<file path="src/rtl/seg_scan_if.sv">
// Purpose : bundles the four digit patterns and the display-side outputs of the scan driver.
// Latency : wiring only, no logic.
// Backpressure: none; the display is a free-running sink with no ready signal.
//
// Ports/signals:
//   seg_seconds_units/tens, seg_minutes_units/tens : DISP-bit active-low patterns (master -> slave)
//   brightness                                     : 4-bit duty level, only with SEG_SCAN_BRIGHTNESS_EN
//   an, seg, digit_sel, frame_tick                 : registered display outputs (slave -> master)
// Modports: master = pattern source / display observer, slave = seg_scan_mux.
interface seg_scan_if #(
    parameter int DISP = 8
);
    logic [DISP-1:0] seg_seconds_units;
    logic [DISP-1:0] seg_seconds_tens;
    logic [DISP-1:0] seg_minutes_units;
    logic [DISP-1:0] seg_minutes_tens;
`ifdef SEG_SCAN_BRIGHTNESS_EN
    logic [3:0]      brightness;
`endif
    logic [3:0]      an;
    logic [DISP-1:0] seg;
    logic [1:0]      digit_sel;
    logic            frame_tick;

`ifdef SEG_SCAN_BRIGHTNESS_EN
    modport master (
        output seg_seconds_units, seg_seconds_tens, seg_minutes_units, seg_minutes_tens,
        output brightness,
        input  an, seg, digit_sel, frame_tick
    );
    modport slave (
        input  seg_seconds_units, seg_seconds_tens, seg_minutes_units, seg_minutes_tens,
        input  brightness,
        output an, seg, digit_sel, frame_tick
    );
`else
    modport master (
        output seg_seconds_units, seg_seconds_tens, seg_minutes_units, seg_minutes_tens,
        input  an, seg, digit_sel, frame_tick
    );
    modport slave (
        input  seg_seconds_units, seg_seconds_tens, seg_minutes_units, seg_minutes_tens,
        output an, seg, digit_sel, frame_tick
    );
`endif
endinterface

</file>
<file path="src/rtl/seg_scan_mux.sv">
// Purpose : time-multiplexed 4-digit common-anode 7-segment driver with blanking dead time per slot.
// Latency : all outputs registered; they reflect the slot counter value held in the same cycle.
// Backpressure: none; scans continuously, patterns are sampled once per slot on entry to the ON phase.
//
// Ports:
//   clk  : the only clock
//   rst  : synchronous active-high reset
//   bus  : seg_scan_if.slave -- four digit patterns in; an/seg/digit_sel/frame_tick out
// Optional feature: define SEG_SCAN_BRIGHTNESS_EN to add bus.brightness and a 4-bit PWM gate on the anodes.
module seg_scan_mux #(
    parameter int DISP        = 8,
    parameter int REFRESH_DIV = 100000,
    parameter int DEAD_CYCLES = 1000
) (
    input  logic         clk,
    input  logic         rst,
    seg_scan_if.slave    bus
);
    localparam int              KW     = (REFRESH_DIV > 1) ? $clog2(REFRESH_DIV) : 1;
    localparam logic [KW-1:0]   K_LAST = KW'(REFRESH_DIV - 1);
    localparam logic [KW-1:0]   K_DEAD = KW'(DEAD_CYCLES);

    logic [KW-1:0]   k_q, k_d;
    logic [1:0]      idx_q, idx_d;
    logic [DISP-1:0] pat_q, pat_d;
    logic [3:0]      an_q, an_d;
    logic [DISP-1:0] seg_q, seg_d;
    logic            ft_q, ft_d;
    logic [DISP-1:0] pat_sel;
    logic            anode_en;
`ifdef SEG_SCAN_BRIGHTNESS_EN
    logic [3:0]      pwm_q, pwm_d;
`endif

    // Pattern for the digit that owns the upcoming slot.
    always_comb begin
        pat_sel = bus.seg_seconds_units;
        case (idx_d)
            2'd0: pat_sel = bus.seg_seconds_units;
            2'd1: pat_sel = bus.seg_seconds_tens;
            2'd2: pat_sel = bus.seg_minutes_units;
            2'd3: pat_sel = bus.seg_minutes_tens;
            default: pat_sel = bus.seg_seconds_units;
        endcase
    end

    always_comb begin
        k_d   = k_q + KW'(1);
        idx_d = idx_q;
        ft_d  = 1'b0;
        if (k_q == K_LAST) begin
            k_d   = '0;
            idx_d = idx_q + 2'd1;
            // Only a genuine 3->0 wrap marks a new frame; reset does not.
            ft_d  = (idx_q == 2'd3);
        end

        // Sample once on the edge entering ON; k_d==0 covers a zero dead time.
        pat_d = pat_q;
        if (k_d == K_DEAD) begin
            pat_d = pat_sel;
        end

`ifdef SEG_SCAN_BRIGHTNESS_EN
        pwm_d    = pwm_q + 4'd1;
        anode_en = (pwm_d <= bus.brightness);
`else
        anode_en = 1'b1;
`endif

        an_d  = 4'b1111;
        seg_d = '1;
        if (k_d >= K_DEAD) begin
            seg_d = pat_d;
            if (anode_en) begin
                an_d[idx_d] = 1'b0;
            end
        end
    end

    always_ff @(posedge clk) begin
        if (rst) begin
            k_q   <= '0;
            idx_q <= '0;
            // Preload digit 0 so a zero-dead-time build lights correctly in the first slot.
            pat_q <= bus.seg_seconds_units;
            an_q  <= 4'b1111;
            seg_q <= '1;
            ft_q  <= 1'b0;
`ifdef SEG_SCAN_BRIGHTNESS_EN
            pwm_q <= '0;
`endif
        end else begin
            k_q   <= k_d;
            idx_q <= idx_d;
            pat_q <= pat_d;
            an_q  <= an_d;
            seg_q <= seg_d;
            ft_q  <= ft_d;
`ifdef SEG_SCAN_BRIGHTNESS_EN
            pwm_q <= pwm_d;
`endif
        end
    end

    assign bus.an         = an_q;
    assign bus.seg        = seg_q;
    assign bus.digit_sel  = idx_q;
    assign bus.frame_tick = ft_q;
endmodule

</file>
<file path="src/flat_wrapper.sv">
// flat-port wrapper written by rule: the top's interface ports become plain ports
module seg_scan_mux_flat 
#(
    parameter int DISP        = 8,
    parameter int REFRESH_DIV = 100000,
    parameter int DEAD_CYCLES = 1000
)
  (clk, rst, bus_seg_seconds_units, bus_seg_seconds_tens, bus_seg_minutes_units, bus_seg_minutes_tens, bus_an, bus_seg, bus_digit_sel, bus_frame_tick);
  seg_scan_if #(.DISP(DISP)) bus_i ();
  input  logic clk;
  input  logic rst;
  input wire logic [$bits(bus_i.seg_seconds_units)-1:0] bus_seg_seconds_units;
  input wire logic [$bits(bus_i.seg_seconds_tens)-1:0] bus_seg_seconds_tens;
  input wire logic [$bits(bus_i.seg_minutes_units)-1:0] bus_seg_minutes_units;
  input wire logic [$bits(bus_i.seg_minutes_tens)-1:0] bus_seg_minutes_tens;
  output wire logic [$bits(bus_i.an)-1:0] bus_an;
  output wire logic [$bits(bus_i.seg)-1:0] bus_seg;
  output wire logic [$bits(bus_i.digit_sel)-1:0] bus_digit_sel;
  output wire logic [$bits(bus_i.frame_tick)-1:0] bus_frame_tick;
  assign bus_i.seg_seconds_units = bus_seg_seconds_units;
  assign bus_i.seg_seconds_tens = bus_seg_seconds_tens;
  assign bus_i.seg_minutes_units = bus_seg_minutes_units;
  assign bus_i.seg_minutes_tens = bus_seg_minutes_tens;
  assign bus_an = bus_i.an;
  assign bus_seg = bus_i.seg;
  assign bus_digit_sel = bus_i.digit_sel;
  assign bus_frame_tick = bus_i.frame_tick;
  seg_scan_mux #(.DISP(DISP), .REFRESH_DIV(REFRESH_DIV), .DEAD_CYCLES(DEAD_CYCLES)) u_core (.clk(clk), .rst(rst), .bus(bus_i));
endmodule
</file>
<file path="config.mk">
export PLATFORM = asap7
export DESIGN_NAME = seg_scan_mux_flat
export DESIGN_NICKNAME = d
export VERILOG_FILES = /design/src/rtl/seg_scan_if.sv /design/src/rtl/seg_scan_mux.sv /design/src/flat_wrapper.sv
export SDC_FILE = /design/constraint.sdc
export NUM_CORES = 1
export LEC_CHECK = 0
export ABC_AREA = 1
export BUFFER_PORTS_ARGS = -buffer_cell BUFx2_ASAP7_75t_R
export CAP_MARGIN = 10
export CORE_ASPECT_RATIO = 1.4
export CORE_MARGIN = 1.2
export CORE_UTILIZATION = 40
export CORNER = WC
export DETAILED_ROUTE_END_ITERATION = 10
export REMOVE_ABC_BUFFERS = 1
export SYNTH_ARGS = -nofsm -noshare
export SYNTH_HDL_FRONTEND = slang
export SYNTH_SLANG_ARGS = --single-unit
</file>
<file path="constraint.sdc">
# times in ps, capacitances in fF
create_clock -name clk -period 1660 [get_ports clk]
set_clock_uncertainty 20 [all_clocks]
set_input_delay 249 -clock clk [delete_from_list [all_inputs] [get_ports clk]]
set_output_delay 249 -clock clk [all_outputs]
set_load 2 [all_outputs]
</file>
# ---- Word level (Yosys, flattened, before mapping)
# Index checks and enable logic that the tools add are counted.
# Widths: inputs -> output; s select.
dict set report word_totals {
  reg_bits 40
  input_bits 34
  output_inout_bits 15
  wordCells 31
}
dict set report op_classes {
  addsub 2
  n_lt_le_gt_ge 3
  eq_ne 6
  n_mux 7
  bitwise 3
  reduce_logical 4
}
# op n
set ops {}
lappend ops {{$pmux 8 s4} 1}
lappend ops {{$add 17x1->17 const B} 1}
lappend ops {{$eq 17x10->1 const B} 1}
lappend ops {{$eq 17x17->1 const B} 1}
lappend ops {{$ge 17x10->1 const B} 1}
lappend ops {{$mux 17} 1}
lappend ops {{$mux 8} 2}
lappend ops {{$eq 2x2->1 const B} 3}
lappend ops {{$not 4->4} 1}
lappend ops {{$reduce_or 2->1} 2}
lappend ops {{$lt 2x3->1 const B} 1}
lappend ops {{$add 2x1->2 const B} 1}
lappend ops {{$demux 1 s2} 1}
lappend ops {{$eq 2x1->1 const B} 1}
lappend ops {{$ge 2x1->1 const B} 1}
lappend ops {{$logic_not 2->1} 1}
lappend ops {{$mux 2} 1}
lappend ops {{$not 1->1} 2}
lappend ops {{$logic_and 1x1->1} 1}
lappend ops {{$mux 1} 1}

# ---- Depth between registers and ports, before layout
# Gate-level depths: netlist (run 1).
dict set report logic_depth {
  word_depth 7
  depth_mapped 14
  ltp_nobuf 13
}

# ---- Worst setup path before layout (run 1)
# Ideal clock, no wire load.
dict set report synth_path {
  kind {reg-to-reg}
  start {register u_core.k_q[0]}
  end {register u_core.seg_q[3], in the netlist u_core.bus.seg[3]}
  t_arrival_ps 491.8
  path_slack_ps 1118.8
  stages_incl_launch_ff 13
  n_path_buf 1
  synth_period_minus_slack_ps 541.2
  cell_sequence {DFFHQNx1 NOR2x2 NAND2x2 NOR2x2 AOI21x1 NOR2x2 NAND3x2 INVx1 NAND3x1 AND3x1 NOR2x1 BUFx12f NAND2x2}
}
dict set report synth_between {
  elab_chain_len 5
  word_cells_on_any_way 14
  cone_classes {1 x add/sub; 1 x order compare; 5 x eq/ne; 4 x mux; 1 x bitwise; 2 x reduce/logical}
}
# item line
set synth_lines {}
lappend synth_lines {{start: declaration} seg_scan_mux.sv:23} ;# logic [KW-1:0] k_q, k_d;
lappend synth_lines {{start signal: assignment} seg_scan_mux.sv:94} ;# k_q <= k_d;
lappend synth_lines {{$add 17x1->17 / $eq 17x17->1 (equally long branches)} {seg_scan_mux.sv:48, seg_scan_mux.sv:51}}
lappend synth_lines {{$mux 17 / $mux 2 (equally long branches)} seg_scan_mux.sv:51} ;# if (k_q == K_LAST) begin
lappend synth_lines {{$ge 17x10->1, or another cell as far along} seg_scan_mux.sv:73} ;# if (k_d >= K_DEAD) begin
lappend synth_lines {{$not 1->1 (no line) / $pmux 8 s4 (equally long branches)} n/a}
lappend synth_lines {{$reduce_or 2->1 (no line) / $mux 8 (equally long branches)} n/a}
lappend synth_lines {{end signal: assignment} seg_scan_mux.sv:98} ;# seg_q <= seg_d;
lappend synth_lines {{end: declaration} seg_scan_mux.sv:27} ;# logic [DISP-1:0] seg_q, seg_d;
# Parallel ways exist; a longest one is shown, timed or not.
# A chain may end at the register's enable or synchronous reset.

# ---- Worst setup path after layout (run 1)
dict set report layout_path {
  start {register u_core.k_q[7]}
  end {register u_core.seg_q[0], in the netlist u_core.bus.seg[0]}
}
# The elaborated chain is that of the path after synthesis.

==> results of run 1 <==
==> final cells by class <==
class	instances	area share, %
inverter	61	5.73
sequential	40	23.5
tap	90	5.29
multi-input combinational	242	56.4
clock buffer	7	1.59
clock inverter	1	0.147
timing repair buffer	50	7.35
==> synth_stat cells <==
cell / n / area share, %
NOR2x1: 62 / 12
INVx1: 53 / 5.3
DFFHQNx1: 40 / 27
NAND2x1: 40 / 8.0
AOI21x1: 23 / 6.1
OAI21x1: 22 / 5.8
NAND2x2: 16 / 5.3
AND2x2: 13 / 2.6
NOR3x1: 11 / 4.0
AOI22x1: 10 / 3.3
NOR2x2: 10 / 3.3
AND3x1: 9 / 1.8
NAND3x1: 7 / 2.6
INVx2: 6 / 0.80
NAND3x2: 6 / 4.0
BUFx2: 4 / 0.66
BUFx4f: 3 / 0.80
BUFx6f: 3 / 1.0
OR2x2: 3 / 0.60
XOR2x2: 3 / 1.1
NOR3x2: 2 / 1.3
XNOR2x2: 2 / 0.73
AND4x1: 1 / 0.23
BUFx12f: 1 / 0.60
BUFx3: 1 / 0.20
INVx3: 1 / 0.17
INVx5: 1 / 0.23
OA21x2: 1 / 0.23
OAI22x1: 1 / 0.33
==> cells by family (layout without fill, tap and decap cells) <==
logic type      Yosys count  after routing
simple gates            180            180
compound gates           57             57
xor+xnor                  5              5
flops                    40             40
buf+inv                  73            119
==> power by group through the flow <==
stage	clock, mW	sequential [mW]	combinational (mW)
finish	0.0143	0.0234	0.00505
global route	0.0153	0.0234	0.00537
CTS	0.0147	0.0234	0.00511
detailed placement	0	0.0243	0.00511
global placement	0	0.0243	0.00509
floorplan	0	0.0243	0.00331
==> placed cells by master (no fill, tap or decap) <==
| master | instances |
|---|---|
| AND4x1 | 1 |
| AND3x1 | 9 |
| INVx2 | 6 |
| NOR2x2 | 10 |
| OA21x2 | 1 |
| NAND2x2 | 16 |
| NAND2x1 | 40 |
| OR2x2 | 3 |
| NOR3x1 | 11 |
| OAI22x1 | 1 |
| NOR2x1 | 62 |
| XNOR2x2 | 2 |
| INVx3 | 2 |
| AOI21x1 | 23 |
| BUFx4 | 5 |
| XOR2x2 | 3 |
| NAND3x1 | 7 |
| AOI22x1 | 10 |
| BUFx10 | 1 |
| NOR3x2 | 2 |
| BUFx2 | 51 |
| INVx1 | 53 |
| NAND3x2 | 6 |
| INVx5 | 1 |
| DFFHQNx1 | 40 |
| AND2x2 | 13 |
| OAI21x1 | 22 |
==> through the flow <==
stage,cells,hold WS (ps),area [um2]
final,491,76.7,49.6
after global routing,491,80.1,49.6
after CTS,491,77.6,49.6
after detailed placement,483,77.5,48.8
after global placement,483,76.5,48.8
after floorplan,343,74.3,42.5
==> critical path, delay by kind of cell (launching register included) <==
family / cells / cell delay [ps]
flip-flops: 1 / 134
XOR/XNOR: 1 / 53
AO/OA/AOI/OAI: 1 / 40
buffers and inverters: 2 / 115
AND/OR/NAND/NOR: 7 / 249
==> how the worst min path moves through the flow <==
stage,start,end,slack [ps],cells after the start
floorplan,u_core.pat_q[0]$_DFF_P_,u_core.bus.seg[0]$_SDFF_PP1_,74,3
global placement,u_core.pat_q[1]$_DFF_P_,u_core.bus.seg[1]$_SDFF_PP1_,76,3
detailed placement,u_core.pat_q[1]$_DFF_P_,u_core.bus.seg[1]$_SDFF_PP1_,77,3
CTS,u_core.pat_q[1]$_DFF_P_,u_core.bus.seg[1]$_SDFF_PP1_,78,3
global route,u_core.pat_q[1]$_DFF_P_,u_core.bus.seg[1]$_SDFF_PP1_,80,3
finish,u_core.pat_q[1]$_DFF_P_,u_core.bus.seg[1]$_SDFF_PP1_,77,3
==> metal layers <==
metal / vias to the layer above / wire (um) / GRT usage (%)
M5: 0 / 31 / 1.92
M6: 0 / 0 / 0
M4: 30 / 43 / 2.25
M1: 1178 / - / -
M3: 85 / 425 / 13.7
M2: 1456 / 291 / 12.1
M7: - / 0 / 0
==> state kept, by name (all words and copies together), names as in the netlist <==
signal / flops
u_core.bus.an: 4
u_core.pat_q: 8
u_core.bus.seg: 8
u_core.bus.frame_tick: 1
u_core.k_q: 17
u_core.bus.digit_sel: 2
==> metrics.txt, run 1 <==
outcome completed; count of TritonRoute iterations in the first routing pass 4; clk sinks 40; post-synthesis cell count 355; die height ~15 um; Max Fclk 1560 MHz; Worst path max stage delay between 100 and 150 ps; WP data required 1696 ps; RSZ-0062 raised after global routing no; actual transition at the worst max-transition pin around 180 ps; final cell utilization of the core between 40% and 50%; yosys synthesis warning count 1; fraction of layout cells with a size suffix above 1 a little under a third; endpoint of the most critical register-to-register path u_core.bus.seg[0]$_SDFF_PP1_; Post-Place Worst Slack roughly 1000 ps; leftover overflow at the end of global routing 0; Hold Crit Class register to register; post-cts hold buffer count 0; clock insertion delay at the later pin of the skew report 82 ps; clock share of power around 34%; signal arrival time at the worst endpoint 677 ps; Combinational Power Share between 10% and 20%; clock buffer count from CTS 5; category of the most critical setup path register to register; static leakage between 500 and 600 nW; hold violation count in the final report 0; layout overhead on the synthesized area 13.0%; main combinational cell family by area after synthesis simple AND/OR/NAND/NOR gates; largest net degree at the start of global routing 22; post-synthesis share of cell area spent on full adders, half adders and majority gates 0%; compound-cell area share of the yosys netlist approximately 16%; logic depth of the worst register-to-register path 11; DIE WIDTH 11.3 um; Syn Area/Cell 0.124 um2; kind of end point of the critical path register; library cell contributing the largest single delay on the critical path DFFHQNx1; number of rows in the core area 45; vias in the first global route between 2000 and 3000; area of the placeable core 107 um2; Reg2Reg Setup Slack 1019 ps; Final ANT Viol Nets 0; sequential fraction of the synthesis area about a quarter; headroom to the max-slew limit 44.9%; total of flip-flops plus latches after synthesis 40; cts repair resizes 0; area taken by multi-input logic gates 28.0 um2; Reg area 11.7 um2; crit path launch type register; fraction of power spent switching nets 24.4%; number of different library cells in the post-synthesis netlist 29; global-route wire length before repair between 1 and 1.5 mm; Crit path top cell by count NOR2x2; termination of the worst setup path u_core.bus.seg[0]$_SDFF_PP1_; Int Pwr 0.0318 mW; switching power roughly 0.010 mW; GP Congestion between 0.5 and 0.6; via count 2749; net count of the finished layout 434; power per unit of standard cell area 863 nW/um2; TritonCTS clock tree built; number of setup violations in the final report 0; simple logic cell fraction of the synthesized area between 40% and 50%; number of DRC violations after detailed-routing iteration 0 31; power after layout 0.0428 mW; post-synthesis instance area ~44 um2; Routed WL per cell 1.61 um; total half-perimeter wirelength after legalization and detailed placement a little under 700 um; critical register-to-register path startpoint u_core.k_q[7]$_SDFF_PP0_; post-layout worst setup margin 1019 ps; parity-gate share of the synthesized area counting xor and xnor cells under 10%; crit-path max FO 12; final worst-path cycle share 38.6%; root buf cell BUFx4; Max Buffers Root-to-Sink 2; sequence of cells on the critical path NOR2x2 > NAND2x2 > NOR3x2 > XOR2x2 > AOI21x1 > INVx2 > NOR2x2 > AND3x1 > NOR2x1 > BUFx2 > NAND2x1; largest voltage drop on the vdd net approximately 0.00038 V; drt via density 5.60; number of maximum-capacitance violations 0; min cycle time layout 641 ps; final total negative setup slack 0 ps; final wirelength 792 um; number of max-slew violations in the final report 0; Initial Util 41.1%; Filler cells about 600; CP startpoint u_core.k_q[7]$_SDFF_PP0_; IO Port Bufs 48; post-CTS setup buffers 0; CTS H-tree depth 2; clock-pin slew on the worst setup and hold paths ~37 ps; overall die area 167 um2; Antenna diodes 0; top-level I/O count 49; global-route total usage across every layer 6.23%; fraction of power consumed by sequential logic 54.7%; remaining design rule violation count 0
No activity file was read; power rests on OpenSTA's default activity.
==> run 2, diff against run 1 <==
==> constraint.sdc (replaced) <==
# times in ps, capacitances in fF
create_clock -name clk -period 510 [get_ports clk]
set_clock_uncertainty 20 [all_clocks]
set_input_delay 76.5 -clock clk [delete_from_list [all_inputs] [get_ports clk]]
set_output_delay 76.5 -clock clk [all_outputs]
set_load 2 [all_outputs]
==> metrics.txt, run 2 (same netlist as run 1, synthesis figures left out) <==
top-level I/O count 49 (unchanged); layout overhead on the synthesized area 34.0%; largest net degree at the start of global routing 21 (-4.5%); headroom to the max-slew limit 61.8% (+17 points); number of rows in the core area 45 (unchanged); largest reg by FF count u_core.k_q; root buf cell BUFx4; number of max-slew violations in the final report 0 (unchanged); leftover overflow at the end of global routing 0 (unchanged); kind of end point of the critical path register; number of maximum-capacitance violations 0 (unchanged); number of DRC violations after detailed-routing iteration 0 70 (+130%); final wirelength 960 um (+21%); power per unit of standard cell area 2390 nW/um2 (+180%); Initial Util 41.1% (unchanged); leading cell type in the layout, fill and taps excluded BUFx2; final total negative setup slack -520 ps (-520 ps); clock buffer count from CTS 5 (unchanged); clk sinks 40 (unchanged); max FFs per register 17 (unchanged); clock-pin slew on the worst setup and hold paths 38 ps (about the same); final instance count without filler cells 585 (+19%); vias in the first global route 3348 (+18%); Routed WL per cell 1.64 um (+1.7%); hold violation count in the final report 0 (unchanged); grt peak-use layer M3; most frequent cells in the layout 114 x BUFx2, 54 x NOR2x1, 51 x INVx1; Placed Cells 556 (+15%); critical register-to-register path startpoint u_core.k_q[4]$_SDFF_PP0_; via count 3234 (+18%); largest voltage drop on the vdd net 0.00106 V (+180%); actual transition at the worst max-transition pin 122 ps (-54.1 ps); violations in the final reports negative setup slack; overall die area 167 um2 (unchanged); crit path launch type register; outcome complete, but fails checks; min cycle time layout 540 ps (-101 ps); drt via density 5.53 (-1.3%); final cell utilization of the core 55.0% (+8.6 points); global-route total usage across every layer 7.55% (+1.3 points); M2 demand-to-capacity share in global routing 13.6% (+1.4 points); signal arrival time at the worst endpoint 582 ps (-95 ps); DIE WIDTH 11.3 um (unchanged); CP startpoint u_core.k_q[4]$_SDFF_PP0_; fraction of layout cells with a size suffix above 1 47.5% (+17 points); CTS H-tree depth 2 (unchanged); IO Port Bufs 48 (unchanged); Antenna diodes 0 (unchanged); Filler cells 611 (+4.8%); routing usage on M3 18.4% (+4.8 points); final worst-path cycle share 106% (+67 points); count of TritonRoute iterations in the first routing pass 3 (-1); area of the placeable core 107 um2 (unchanged); total half-perimeter wirelength after legalization and detailed placement 800 um (+18%); net count of the finished layout 528 (+22%); RSZ-0062 raised after global routing yes; remaining design rule violation count 0 (unchanged); post-layout worst setup margin -29.8 ps (-1049 ps); global-route wire length before repair 1.57 mm (+20%); power after layout 0.141 mW (+230%); static leakage 808 nW (+45%); clock insertion delay at the later pin of the skew report 82 ps (about the same); Final ANT Viol Nets 0 (unchanged); GP Congestion 0.612 (+4.8%); Hold Crit Class input pin to register; crit-path max FO 6 (-6); WP data required 552 ps (-1144 ps); Max Buffers Root-to-Sink 2 (unchanged); TritonCTS clock tree built; startpoint of the most critical hold path bus_seg_seconds_units[2]; category of the most critical setup path register to register; die height 14.8 um (unchanged); M4 usage 2.27% (+0.024 points); Max Fclk 1850 MHz (+19%); number of setup violations in the final report 20 (+20)
## run 2: metal layers
metal,up-vias,routed length (um)
M7,-,0
M6,0,0
M5,0,27
M4,27,50
M3,106,568
M2,1735,314
M1,1366,-
## run 2: timing repair
item | in CTS | in global routing
endpoints found under the setup margin | 20 | 20
pin swaps | 23 | 11
gates resized for setup | 25 | 9
gates cloned | 0 | 1
endpoints found under the hold margin | 0 | 1
setup buffers | 16 | 3
hold buffers | 0 | 1
## run 2: final timing paths
check                                 end  depth (start not counted)  slack [ps]
min               u_core.pat_q[2]$_DFF_P_                          3           4
max reg2reg  u_core.bus.seg[2]$_SDFF_PP1_                         12         -30
max          u_core.bus.seg[2]$_SDFF_PP1_                         12         -30
min reg2reg  u_core.bus.seg[3]$_SDFF_PP1_                          3          80
## run 2: stage by stage
step           hold WS (ps)  setup slack [ps]  cell area [um2]
6_report               3.57             -29.8             58.8
5_1_grt               0.286             -51.1             58.8
4_1_cts                3.21             -31.5             58.0
3_5_place_dp           78.0             -45.9             54.5
3_3_place_gp           75.6             -46.1             54.5
2_1_floorplan          51.5              -117             42.5
## run 2: power by group
part	leakage [nW]	internal, mW	switching [mW]
registers	117	0.0744	0.00138
clock network	14.5	0.0224	0.0248
logic	677	0.00757	0.00916
total	808	0.104	0.0354
## run 2: layout make-up
class,count,area [um2],area share [%]
Multi-Input combinational cell,242,29.0,49.3
Timing Repair Buffer,144,11.8,20.0
Sequential cell,40,11.7,19.8
Inverter,61,2.92,4.96
Tap cell,90,2.62,4.46
Clock buffer,7,0.787,1.34
Clock inverter,1,0.0729,0.124
## run 2: worst max-delay path, cell delays in order (launching register included)
cell	delay, ps
DFFHQNx1	101
NOR2x1	40
NAND2x2	38
NOR2x2	43
AOI21x1	36
NOR2x2	29
NAND3x2	30
BUFx3	34
NOR2x2	19
NAND3x2	39
BUFx3	38
OAI21x1	24
NAND2x2	24
==> run 3, diff against run 2 <==
--- a/config.mk
+++ b/config.mk
@@ -10,7 +10,7 @@
 export CAP_MARGIN = 10
 export CORE_ASPECT_RATIO = 1.4
 export CORE_MARGIN = 1.2
-export CORE_UTILIZATION = 40
+export CORE_UTILIZATION = 30
 export CORNER = WC
 export DETAILED_ROUTE_END_ITERATION = 10
 export REMOVE_ABC_BUFFERS = 1
==> metrics.txt, run 3 (same netlist as run 1, synthesis figures left out) <==
signal arrival time at the worst endpoint 581 ps (about the same); Reg2Reg Setup Slack -27 ps (+3 ps); clock-pin slew on the worst setup and hold paths 40 ps (+2 ps); largest net degree at the start of global routing 22 (+4.8%); fraction of layout cells with a size suffix above 1 43.2% (-4.3 points); final total negative setup slack -467 ps (+53.3 ps); layout overhead on the synthesized area 31.7%; IO Port Bufs 48 (unchanged); switching power 0.0373 mW (+5.5%); count of TritonRoute iterations in the first routing pass 3 (unchanged); Antenna diodes 0 (unchanged); fraction of power consumed by sequential logic 50.0% (-4.0 points); crit path launch type register; largest reg by FF count u_core.k_q; WL M3 498 um (-12%); Routed WL per cell 1.50 um (-8.5%); hold violation count in the final report 0 (unchanged); outcome complete, but fails checks; power after layout 0.152 mW (+7.8%); number of maximum-capacitance violations 0 (unchanged); clock insertion delay at the later pin of the skew report 84 ps (+2 ps); wire length on M2 308 um (-1.9%); max FFs per register 17 (unchanged); Int Pwr 0.114 mW (+8.7%); TritonCTS clock tree built; Max Buffers Root-to-Sink 2 (unchanged); actual transition at the worst max-transition pin 122 ps (-0.0247 ps); leading cell type in the layout, fill and taps excluded BUFx2; root buf cell BUFx4; final worst-path cycle share 105% (-0.61 points); termination of the worst setup path u_core.bus.seg[7]$_SDFF_PP1_; clk sinks 40 (unchanged); top-level I/O count 49 (unchanged); M4 wire length 50 um (unchanged); final wirelength 883 um (-8.0%); CTS H-tree depth 2 (unchanged); largest voltage drop on the vdd net 0.00125 V (+18%); clock share of power 38.9% (+5.3 points); RSZ-0062 raised after global routing yes; violations in the final reports negative setup slack; DP Area 55.8 um2 (+2.2%); fraction of power spent switching nets 24.6% (-0.56 points); min cycle time layout 537 ps (-3.09 ps); GP Congestion 0.584 (-4.5%); summed area of non-filler cells in the final layout 57.8 um2 (-1.7%); static leakage 778 nW (-3.7%); via count 3105 (-4.0%); number of rows in the core area 52 (+16%); remaining design rule violation count 0 (unchanged); power per unit of standard cell area 2620 nW/um2 (+9.7%); global-route wire length before repair 1.44 mm (-8.2%); Post-Place Worst Slack -28.3 ps (+17.6 ps); number of setup violations in the final report 20 (unchanged); endpoint of the most critical register-to-register path u_core.bus.seg[7]$_SDFF_PP1_; clock buffer count from CTS 5 (unchanged); die height 16.7 um (+13%); number of DRC violations after detailed-routing iteration 0 36 (-49%); CP startpoint u_core.k_q[3]$_SDFF_PP0_; area of the placeable core 143 um2 (+33%); overall die area 211 um2 (+27%); net count of the finished layout 517 (-2.1%); drt via density 5.28 (-4.5%); WP data required 555 ps (+3 ps); vias in the first global route 3095 (-7.6%); logic depth of the worst register-to-register path 12 (unchanged); critical register-to-register path startpoint u_core.k_q[3]$_SDFF_PP0_; total half-perimeter wirelength after legalization and detailed placement 773 um (-3.5%); post-layout worst setup margin -26.7 ps (+3.09 ps); crit-path max FO 7 (+1); most frequent cells in the layout 104 x BUFx2, 60 x NOR2x1, 52 x INVx1; Combinational Power Share 11.2% (-1.2 points); headroom to the max-slew limit 61.8% (about the same); Initial Util 30.8% (-10 points); Max Fclk 1860 MHz (+0.58%); Hold Crit Class input pin to register; number of max-slew violations in the final report 0 (unchanged); DIE WIDTH 12.6 um (+12%); leftover overflow at the end of global routing 0 (unchanged); global-route total usage across every layer 5.26% (-2.3 points); Final ANT Viol Nets 0 (unchanged); category of the most critical setup path register to register; kind of end point of the critical path register
## run 3: cell count changes in the layout (fill, tap and decap cells not counted), sizes merged
cell	change
BUF	-11
## run 3: routing by layer
layer  global-route usage, %  share of wire, %  vias to the layer above
M6                         0                 0                        0
M5                      1.39               2.9                        0
M3                      12.2                56                      102
M4                      1.65               5.7                       26
M7                         0                 0                        -
M2                      9.87                35                     1633
M1                         -                 -                     1344
## run 3: power by group through the flow
stage	clock network (mW)	registers (mW)	logic (mW)
2_1_floorplan	0	0.0787	0.00995
6_report	0.0589	0.0758	0.0169
3_5_place_dp	0	0.0788	0.0167
4_1_cts	0.0592	0.0758	0.0168
3_3_place_gp	0	0.0788	0.0166
5_1_grt	0.0613	0.0759	0.0179
## run 3: through the flow
step           hold slack [ps]  utilization [%]  cells
3_5_place_dp              78.2             39.1    573
4_1_cts                   1.89             40.1    583
5_1_grt                   1.28             40.6    588
2_1_floorplan             51.5                -    343
6_report                  1.89             40.6    588
3_3_place_gp              76.2             39.1    573
## run 3: area by class of cell
type                            instances  area [um2]
Fill cell                             708        84.7
Multi-Input combinational cell        242        28.2
Sequential cell                        40        11.7
Timing Repair Buffer                  133        10.9
Tap cell                              104        3.03
Inverter                               61        2.86
Clock buffer                            7        1.02
Clock inverter                          1       0.102
## run 3: worst max-delay path: stages (launching register included)
cell	delay (ps)
DFFHQNx1	104
NOR2x1	44
BUFx6f	37
NAND3x2	35
BUFx6f	37
OAI21x1	15
NAND2x1	25
OAI21x1	27
NOR2x2	33
AND3x1	46
NOR2x1	26
BUFx6f	44
NAND2x2	18
## run 3: worst min path at each step
stage / start / end / depth (start not counted)
2_1_floorplan: rst / u_core.k_q[3]$_SDFF_PP0_ / 1
3_3_place_gp: u_core.pat_q[2]$_DFF_P_ / u_core.bus.seg[2]$_SDFF_PP1_ / 3
3_5_place_dp: u_core.pat_q[6]$_DFF_P_ / u_core.bus.seg[6]$_SDFF_PP1_ / 3
4_1_cts: bus_seg_seconds_units[3] / u_core.pat_q[3]$_DFF_P_ / 3
5_1_grt: bus_seg_seconds_units[4] / u_core.pat_q[4]$_DFF_P_ / 3
6_report: bus_seg_seconds_units[7] / u_core.pat_q[7]$_DFF_P_ / 3
## run 3: repair_timing
item	in CTS	in global routing
hold endpoints to repair	0	1
resized for setup	6	2
setup buffers	2	4
endpoints found under the setup margin	20	20
hold buffers	0	1
pin swaps	10	10
